$ cat config.mk
export PLATFORM = asap7
export DESIGN_NAME = mux_nto1_rr
export DESIGN_NICKNAME = d
export VERILOG_FILES = /design/src/rtl/mux_nto1_rr.sv
export SDC_FILE = /design/constraint.sdc
export NUM_CORES = 1
export LEC_CHECK = 0
export BUFFER_PORTS_ARGS = -buffer_cell BUFx2_ASAP7_75t_R
export CAP_MARGIN = 20
export CORE_MARGIN = 3
export CORE_UTILIZATION = 50
export CORNER = BC
export DETAILED_ROUTE_END_ITERATION = 16
export PLACE_DENSITY_LB_ADDON = 0.1
export SLEW_MARGIN = 15
export SYNTH_ARGS = -nofsm -noshare
export SYNTH_HDL_FRONTEND = slang
export SYNTH_SLANG_ARGS = --single-unit
$ cat constraint.sdc
# times in ps, capacitances in fF
create_clock -name Clk -period 450 [get_ports Clk]
set_input_delay 90 -clock Clk [delete_from_list [all_inputs] [get_ports Clk]]
set_output_delay 90 -clock Clk [all_outputs]
set_load 5 [all_outputs]
$ cat src/rtl/mux_nto1_rr.sv
// N-channel registered selector, direct or round-robin grant, valid/ready on all sides; 1-cycle latency.
// Optional MUX_NTO1_XFER_COUNT_EN adds a saturating 16-bit output-transfer counter on port Count.
module mux_nto1_rr #(
  parameter int WIDTH = 16,
  parameter int N     = 8,
  parameter int SW    = $clog2(N)
) (
  input  logic             Clk,
  input  logic             ResetN,
  input  logic [WIDTH-1:0] X [N],
  input  logic [N-1:0]     XValid,
  output logic [N-1:0]     XReady,
  input  logic             Mode,
  input  logic [SW-1:0]    S,
  output logic [WIDTH-1:0] Y,
  output logic             YValid,
  input  logic             YReady,
  output logic [SW-1:0]    YSrc
`ifdef MUX_NTO1_XFER_COUNT_EN
  ,
  output logic [15:0]      Count
`endif
);

  logic          accept;
  logic          gnt_vld;
  logic [SW-1:0] gnt_idx;
  logic [SW-1:0] ptr;
  int            idx;

  assign accept = !YValid || YReady;

  // Round-robin scans upward from the channel after the last grant.
  always_comb begin
    gnt_vld = 1'b0;
    gnt_idx = '0;
    idx     = 0;
    if (!Mode) begin
      if (int'(S) < N) begin
        if (XValid[S]) begin
          gnt_vld = 1'b1;
          gnt_idx = S;
        end
      end
    end else begin
      for (int k = 1; k <= N; k++) begin
        idx = (int'(ptr) + k) % N;
        if (!gnt_vld && XValid[idx]) begin
          gnt_vld = 1'b1;
          gnt_idx = SW'(idx);
        end
      end
    end
  end

  always_comb begin
    XReady = '0;
    for (int i = 0; i < N; i++) begin
      XReady[i] = ResetN && accept && gnt_vld && (gnt_idx == SW'(i));
    end
  end

  always_ff @(posedge Clk) begin
    if (!ResetN) begin
      Y      <= '0;
      YValid <= 1'b0;
      YSrc   <= '0;
      ptr    <= SW'(N - 1);
    end else if (accept && gnt_vld) begin
      Y      <= X[gnt_idx];
      YSrc   <= gnt_idx;
      YValid <= 1'b1;
      ptr    <= gnt_idx;
    end else if (YValid && YReady) begin
      YValid <= 1'b0;
    end
  end

`ifdef MUX_NTO1_XFER_COUNT_EN
  always_ff @(posedge Clk) begin
    if (!ResetN) begin
      Count <= '0;
    end else if (YValid && YReady && (Count != 16'hFFFF)) begin
      Count <= Count + 16'd1;
    end
  end
`endif

endmodule

After elaboration in Yosys (flattened, before gate mapping)
Index checks and enable logic that the tools add are counted.
- flip-flop bits (word level): 23
- input port bits: 143
- output and inout port bits: 28
- add/sub/neg operators: 8
- order comparisons: 10
- equal/unequal tests: 7
- multiplexer cells: 58
- bitwise operators: 9
- reduce and logical (&&, ||, !) cells: 38
- operators by type and width (cell ; count):
    $bmux 16 s3 ; 1
    $lt 4x5->1 const B ; 8
    $mux 1 ; 36
    $mux 16 ; 2
    $mux 3 ; 10
    $bmux 1 s3 ; 9
    $reduce_or 3->1 ; 8
    $logic_and 1x1->1 ; 19
    $add 3x3->3 const B ; 4
    $eq 3x3->1 const B ; 4
    $and 1x1->1 const A ; 8
    $logic_not 1->1 ; 8
    $add 3x1->3 const B ; 2
    $add 3x2->3 const B ; 2
    $eq 3x2->1 const B ; 2
    $ge 4x4->1 const B ; 1
    $lt 3x4->1 const B ; 1
    $not 3->4 ; 1
    $eq 3x1->1 const B ; 1
    $logic_not 3->1 ; 1
    $reduce_bool 2->1 ; 1
    $logic_or 1x1->1 ; 1

Logic depth before layout (Yosys ltp)
Gate-level depths: netlist (run 1).
- depth in word-level cells: 40
- gate-level depth with buffers: 16

Least setup slack after synthesis (run 1)
OpenSTA, ideal clock, no wires.
- kind: input-to-output
- start: input XValid[2]
- end: output XReady[4]
- arrival time: 339.7 ps
- data required time: 360.0 ps
- path slack: 20.3 ps
- stages: 13
- buffers on the path: 3
- cells stage by stage: NAND2x1 > OA211x2 > OR3x2 > OA21x2 > BUFx6f > AND5x2 > AO21x1 > NOR2x1 > NAND2x1 > NOR2x1 > BUFx2 > BUFx2 > AND3x1
- longest elaborated chain between the ends: 35
- RTL lines (what ; line ; text):
    start: declaration ; 11 ; input logic [N-1:0] XValid,
    $bmux 1 s3 ; 48 ; if (!gnt_vld && XValid[idx]) begin
    $mux 1 (not written as such) (2 in series) ; 48 ;
    $mux 1 ; 48 ;
    $mux 1 ; 38 ; if (!Mode) begin
    $logic_not 1->1 ; 48 ;
    $logic_and 1x1->1 ; 48 ;
    $mux 1 ; 48 ;
    $mux 1 ; 38 ;
    (+18 left out) ; n/a ;
    $mux 1 ; 48 ;
    $mux 1 ; 38 ;
    $logic_not 1->1 ; 48 ;
    $logic_and 1x1->1 ; 48 ;
    $mux 3 or $mux 1 (tied branches) ; 48 ;
    $mux 3 or $mux 1 (tied branches) ; 38 ;
    $eq 3x3->1 or $logic_and 1x1->1 (tied branches) ; 59 ; XReady[i] = ResetN && accept && gnt_vld && (gnt_idx == SW'(i));
    $logic_and 1x1->1 * ; 59 ;
    end: declaration ; 12 ; output logic [N-1:0] XReady,
Mark *: on every way between the ends. The rest lies on a longest branch, timed or not. The select of a mux whose other input is x is not followed.

Final worst setup path (run 1)
- start: register ptr[1]
- end: output XReady[6]
- longest elaborated chain between the ends: 36
- RTL lines (what ; line ; text):
    start: declaration ; 28 ; logic [SW-1:0] ptr;
    start signal: assignment ; 68 ; ptr <= SW'(N - 1);
    start signal: assignment ; 73 ; ptr <= gnt_idx;
    $add 3x1->3 ; 47 ; idx = (int'(ptr) + k) % N;
    $bmux 1 s3 ; 48 ;
    $mux 1 (not written as such) (2 in series) ; 48 ;
    $mux 1 ; 48 ;
    $mux 1 ; 38 ;
    $logic_not 1->1 ; 48 ;
    $logic_and 1x1->1 ; 48 ;
    $mux 1 ; 48 ;
    (+19 left out) ; n/a ;
    $mux 1 ; 48 ;
    $mux 1 ; 38 ;
    $logic_not 1->1 ; 48 ;
    $logic_and 1x1->1 ; 48 ;
    $mux 3 or $mux 1 (tied branches) ; 48 ;
    $mux 3 or $mux 1 (tied branches) ; 38 ;
    $eq 3x3->1 or $logic_and 1x1->1 (tied branches) ; 59 ;
    $logic_and 1x1->1 * ; 59 ;
Marked as above.

==> results of run 1 <==
## final timing paths
check	startpoint	to	slack (ps)	cells past startpoint
worst max-delay path	ptr[1]	XReady[6]	10	11
worst min-delay path	Y[1]	Y[1]	50	2
worst max register to register	ptr[1]	Y[8]	70	13
worst min register to register	Y[1]	Y[1]	50	2
## kinds of logic (layout without fill, tap and decap cells)
family,count (synthesis),after routing,synth area share
xor gates and xnor gates,6,6,0.0204
buffers and inverters,78,238,0.116
DFF,23,23,0.138
and+or+nand+nor,228,228,0.427
AOI/OAI and AO/OA,126,126,0.298
## flip-flops by register name, indices dropped and copies added (netlist names)
name / count
YValid: 1
Y: 16
ptr: 3
YSrc: 3
## metal layers
| metal | share of wire | vias up | GRT usage |
|---|---|---|---|
| M7 | 0 | - | 0 |
| M6 | 0 | 0 | 0 |
| M5 | 0.14 | 0 | 0.0683 |
| M4 | 0.17 | 92 | 0.0492 |
| M3 | 0.37 | 397 | 0.128 |
| M2 | 0.32 | 2511 | 0.150 |
| M1 | - | 1946 | - |
## final cells by class
type / count / area [um^2] / share of cell area
Multi-Input combinational cell: 360 / 36.4 / 0.587
Timing Repair Buffer: 197 / 15.0 / 0.241
Sequential cell: 23 / 6.74 / 0.108
Tap cell: 70 / 2.04 / 0.0329
Inverter: 37 / 1.62 / 0.0261
Clock buffer: 4 / 0.292 / 0.00470
## through the flow
step / hold slack [ps] / power, W / setup slack (ps) / TNS, ps / cell area [um^2]
after floorplan: 52.6 / 0.000582 / 20.3 / 0 / 48.5
after global placement: 48.1 / 0.000638 / 18.9 / 0 / 60.5
after detailed placement: 48.1 / 0.000641 / 17.4 / 0 / 60.5
after CTS: 49.8 / 0.000680 / 0.594 / 0 / 61.1
after global routing: 50.7 / 0.000720 / -0.268 / -0.268 / 62.1
final: 49.6 / 0.000694 / 9.85 / 0 / 62.1
## worst reg2reg max path, stage by stage (launching register included)
cell and delay (ps):
DFFHQNx2 59, BUFx6f 25, NAND2x1 14, OA211x2 24
OR3x1 16, AND4x2 34, AND5x2 34, AND3x1 20
OR4x2 18, NAND3x2 17, BUFx3 38, OR3x1 35
OA211x2 26, AO221x1 22
## power by group
group	internal (W)	switching, W
Sequential	0.000111	0.00000837
Combinational	0.000265	0.000274
Clock	0.0000120	0.0000240
## cells in the mapped netlist, types with 2 or more instances
master / number / area [um^2]
DFFHQNx1: 23 / 6.71
XNOR2x2: 3 / 0.481
AO32x1: 2 / 0.233
AND2x2: 85 / 7.44
AO21x1: 36 / 3.15
OAI21x1: 10 / 1.17
AND3x1: 54 / 4.72
XNOR2x1: 2 / 0.350
INVx1: 37 / 1.62
BUFx2: 27 / 1.97
AOI22x1: 3 / 0.437
OR3x1: 41 / 3.59
AOI21x1: 3 / 0.350
NOR2x1: 9 / 0.787
OR2x2: 6 / 0.525
OA211x2: 42 / 4.90
OA21x2: 13 / 1.33
OR4x1: 9 / 0.919
AO221x1: 9 / 1.31
BUFx3: 4 / 0.350
BUFx6f: 8 / 1.17
BUFx12f: 2 / 0.525
AO31x2: 4 / 0.933
NAND2x1: 16 / 1.40
## repair_timing
action                     in CTS  in global routing
setup buffers                   3                  7
resized for setup               3                  8
pin swaps                       0                  2
setup endpoints to repair       8                  8
==> summary.md, run 1 <==
| Metric | Value |
|---|---|
| Status | `finished, final reports clean` |
| CTS Buf Count | `3` |
| Worst-margin pin slew | `71.4 ps` |
| CP max stage cell | `DFFHQNx2` |
| Seq/Total Area, Yosys | `0.138` |
| Worst-Skew Late Latency | `36 ps` |
| LEAKAGE | `43.4 nW` |
| Layout area overhead | `28.0%` |
| Share of layout cells above drive strength 1 | `0.591` |
| F_max | `2.27 GHz` |
| Distinct cells, synth | `37` |
| H-tree depth | `1` |
| Rel. slew slack | `0.777` |
| Max clock buf depth | `2` |
| Vias | `4946` |
| M2 WL | `562 um` |
| DIE AREA | `251 um^2` |
| Die Y | `15.8 um` |
| Ports | `171` |
| Post-synthesis async set-or-reset flop share | `0` |
| GRT overflow | `0` |
| Starting Density | `0.525` |
| Critical-path cell list | `BUFx6f -> NAND2x1 -> OA211x2 -> OR3x1 -> AND4x2 -> NAND3x1 -> AO21x1 -> OR4x2 -> NAND3x2 -> AND3x1 -> BUFx2` |
| Worst-path maximum fanout | `13` |
| Most common flop cell mapped by yosys | `DFFHQNx1` |
| Final period util | `0.978` |
| Yosys warning count | `1` |
| Root buf cell | `BUFx2` |
| Gr usage total | `0.0790` |
| Bufs and invs on worst path | `2` |
| CP Class | `reg2out` |
| Final Max Slew Viols | `0` |
| Antenna violation net count after detailed routing | `0` |
| Most frequent cells in the layout | `174 x BUFx2, 85 x AND2x2, 52 x AND3x1, 42 x OA211x2, 40 x OR3x1` |
| IO Port Bufs | `170` |
| Hold buffers post-CTS | `0` |
| Netlist area before placement | `48.5 um^2` |
| Drt wl/cell | `2.54 um` |
| Core ar. | `92.4 um^2` |
| Post-synthesis instance total | `461` |
| Tmin final | `440 ps` |
| Rows | `35` |
| Worst clock skew | `2.08 ps` |
| Pwr dens | `11200 mW/mm^2` |
| Post-Syn Area per Cell | `0.105 um^2` |
| Delay-heaviest family, CP | `simple AND/OR/NAND/NOR gates` |
| FF+latch count, synth | `23` |
| Final Wtd Congestion | `0.561` |
| Ant diodes | `0` |
| Fillers | `576` |
| WL final | `1750 um` |
| # DRC | `0` |
| Final core occ | `0.672` |
| NumNets Final | `765` |
| Largest net degree at the start of global routing | `43` |
| Commonest non-fill, non-tap cell in the layout | `BUFx2` |
| HP Class | `reg2reg` |
| 1st-pass router iterations | `4` |
| Mapped Nets | `604` |
| Hold Vio Cnt, Final | `0` |
| Maxcap violations | `0` |
| Vias in the first global route | `4680` |
| Crit path required time | `360 ps` |
| M4 wire len | `290 um` |
| Peak VDD IR | `0.00307 V` |
| Clk slew on worst S/H paths | `30 ps` |
| CP peak stage delay | `59 ps` |
| Crit end category | `output port` |
| CTS tree | `done` |
| Startpoint Class | `register` |
| Die span in x | `15.8 um` |
| Post-DP HPWL | `1480 um` |
| Count of final setup violators | `0` |
| Initial DRC Count | `157` |
| Cells after DPL | `677` |
| Fin cells | `691` |
| Critical Path AT | `350 ps` |
| Global-route wire length before repair | `2500 um` |
| Total clock sinks | `23` |
| Vias per std cell | `7.16` |
| WL M3 | `656 um` |
Note: power is estimated with default switching activity, not from simulation.
==> inputs of run 2 (changes only) <==
CORE_ASPECT_RATIO = 1.1   (was not set)
==> run 2 against run 1 <==
  * Critical path depth up 1
  * Hold slack worse by 0.12 ps
  * Largest power group unchanged
  * Sequential share of layout area down 0.17 points
  * Sequential cell count unchanged
  * Clock-buffer cell count unchanged
  * Critical path type unchanged
  * Combinational power up 2%
  * Cell area up 1.4%
==> summary.md, run 2 (synthesis results as in run 1) <==
| Metric | Value |
|---|---|
| NumNets Final | `767` |
| LEAKAGE | `44.1 nW` |
| DIE AREA | `251 um^2` |
| Cells after DPL | `679` |
| Gate power share | `0.764` |
| H-tree depth | `1` |
| CTS tree | `done` |
| Peak VDD IR | `0.00306 V` |
| Antenna violation net count after detailed routing | `0` |
| Status | `finished, final reports clean` |
| Hold Vio Cnt, Final | `0` |
| Final Max Slew Viols | `0` |
| Final period util | `0.982` |
| Post-Route Setup TNS | `0 ps` |
| Dpl cell area | `60.5 um^2` |
| Worst-path maximum fanout | `11` |
| Total power | `0.000720 W` |
| Hold buffers post-CTS | `0` |
| R2r worst-path depth | `14` |
| Psw | `0.000314 W` |
| Hold path start | `Y[10]` |
| Tmin final | `442 ps` |
| Max clock buf depth | `2` |
| Drt wl/cell | `2.54 um` |
| Total clock sinks | `23` |
| Internal | `0.000406 W` |
| Die Y | `16.3 um` |
| Grt peak-use layer | `M3` |
| Clock share of power | `0.070` |
| GR Util M4 | `0.0371` |
| Switching share of power | `0.436` |
| Die span in x | `15.4 um` |
| CP Class | `reg2out` |
| Startpoint Class | `register` |
| R2R Path End | `Y[1]` |
| Maxcap violations | `0` |
| WHS Endpoint | `Y[10]` |
| FF-to-FF Start | `ptr[1]` |
| CTS Buf Count | `3` |
| Most frequent cells in the layout | `173 x BUFx2, 84 x AND2x2, 52 x AND3x1, 42 x OA211x2, 41 x OR3x1` |
| Worst clock skew | `4.51 ps` |
| RSZ-0062 raised after global routing | `true` |
| Flop pwr share | `0.166` |
| Crit path required time | `360 ps` |
| Core ar. | `93.3 um^2` |
| Largest net degree at the start of global routing | `55` |
| M3 Resource Use GR | `0.141` |
| Share of layout cells above drive strength 1 | `0.591` |
| WL final | `1770 um` |
| Count of final setup violators | `0` |
| # DRC | `0` |
| Vias | `5060` |
| Layout area overhead | `29.8%` |
| Pwr dens | `11400 mW/mm^2` |
| Reg with most FFs | `Y` |
| Worst-margin pin slew | `70.2 ps` |
| Hold Path Stages | `2` |
| Starting Density | `0.520` |
| Gr usage total | `0.0771` |
| Critical Path AT | `352 ps` |
| Root buf cell | `BUFx2` |
| Reg-to-reg slack, setup | `59 ps` |
| Clk slew on worst S/H paths | `33 ps` |
| Final Wtd Congestion | `0.559` |
| Rel. slew slack | `0.781` |
| Crit end category | `output port` |
| Initial DRC Count | `145` |
| Worst-Skew Late Latency | `38 ps` |
| Rows | `37` |
| Ant diodes | `0` |
| GRT overflow | `0` |
| F_max | `2.26 GHz` |
| HP Class | `reg2reg` |
| Vias in the first global route | `4584` |
| Ports | `171` |
| Global-route wire length before repair | `2490 um` |
| M2 usage | `0.138` |
| Commonest non-fill, non-tap cell in the layout | `BUFx2` |
| Post-DP HPWL | `1470 um` |
| Design Area, Final | `62.9 um^2` |
| Max reg flops | `16` |
| IO Port Bufs | `170` |
| Top flop regs | `Y (16), YSrc (3), ptr (3)` |
| Fin cells | `697` |
| 1st-pass router iterations | `4` |
| Vias per std cell | `7.26` |
==> run 2: stage by stage <==
step | util | setup WS [ps] | hold slack [ps]
after floorplan | - | 20.3 | 52.6
after global placement | 0.649 | 16.1 | 47.9
after detailed placement | 0.649 | 12.2 | 47.8
after CTS | 0.658 | 0.648 | 49.4
after global routing | 0.674 | -0.722 | 50.6
final | 0.674 | 8.15 | 49.4
==> run 2: final cells by class <==
cell class,count,area (um^2)
Clock buffer,4,0.452
Fill cell,571,30.4
Timing Repair Buffer,198,15.2
Tap cell,74,2.16
Inverter,37,1.62
Sequential cell,23,6.72
Multi-Input combinational cell,361,36.8
==> run 2: power by group through the flow <==
stage                     registers (W)  clock network [W]  logic [W]
final                          0.000119          0.0000505   0.000550
after global routing           0.000120          0.0000524   0.000570
after CTS                      0.000119          0.0000504   0.000527
after detailed placement       0.000123                  0   0.000520
after global placement         0.000123                  0   0.000516
after floorplan                0.000121                  0   0.000462
==> run 2: repair_timing <==
| item | 4_1_cts | 5_1_grt |
|---|---|---|
| setup buffers | 2 | 9 |
| gates cloned | 0 | 3 |
| pin swaps | 0 | 5 |
| setup endpoints to repair | 8 | 8 |
| gates resized for setup | 5 | 5 |
==> run 2: metal layers <==
layer	vias to the layer above	wire length [um]
M2	2606	561
M6	0	0
M3	378	741
M1	1953	-
M5	0	251
M4	123	216
M7	-	0
==> run 2: critical path: stages, from the launching register on <==
cell and delay [ps]:
DFFHQNx1 49, BUFx10 24, OR2x6 24, XNOR2x1 18
OR3x2 29, OA21x2 23, AND2x4 21, AND3x1 15
AOI22x1 11, AO31x2 23, AND3x4 28, AND3x1 20
BUFx2 20
==> run 2: worst max-delay path by stage <==
stage | start | end | slack (ps)
after detailed placement | XValid[1] | XReady[1] | 12
after floorplan | XValid[2] | XReady[4] | 20
final | ptr[1] | XReady[2] | 8
after global placement | XValid[6] | XReady[0] | 16
after CTS | ptr[1] | XReady[7] | 0.6
after global routing | ptr[1] | XReady[7] | -0.7
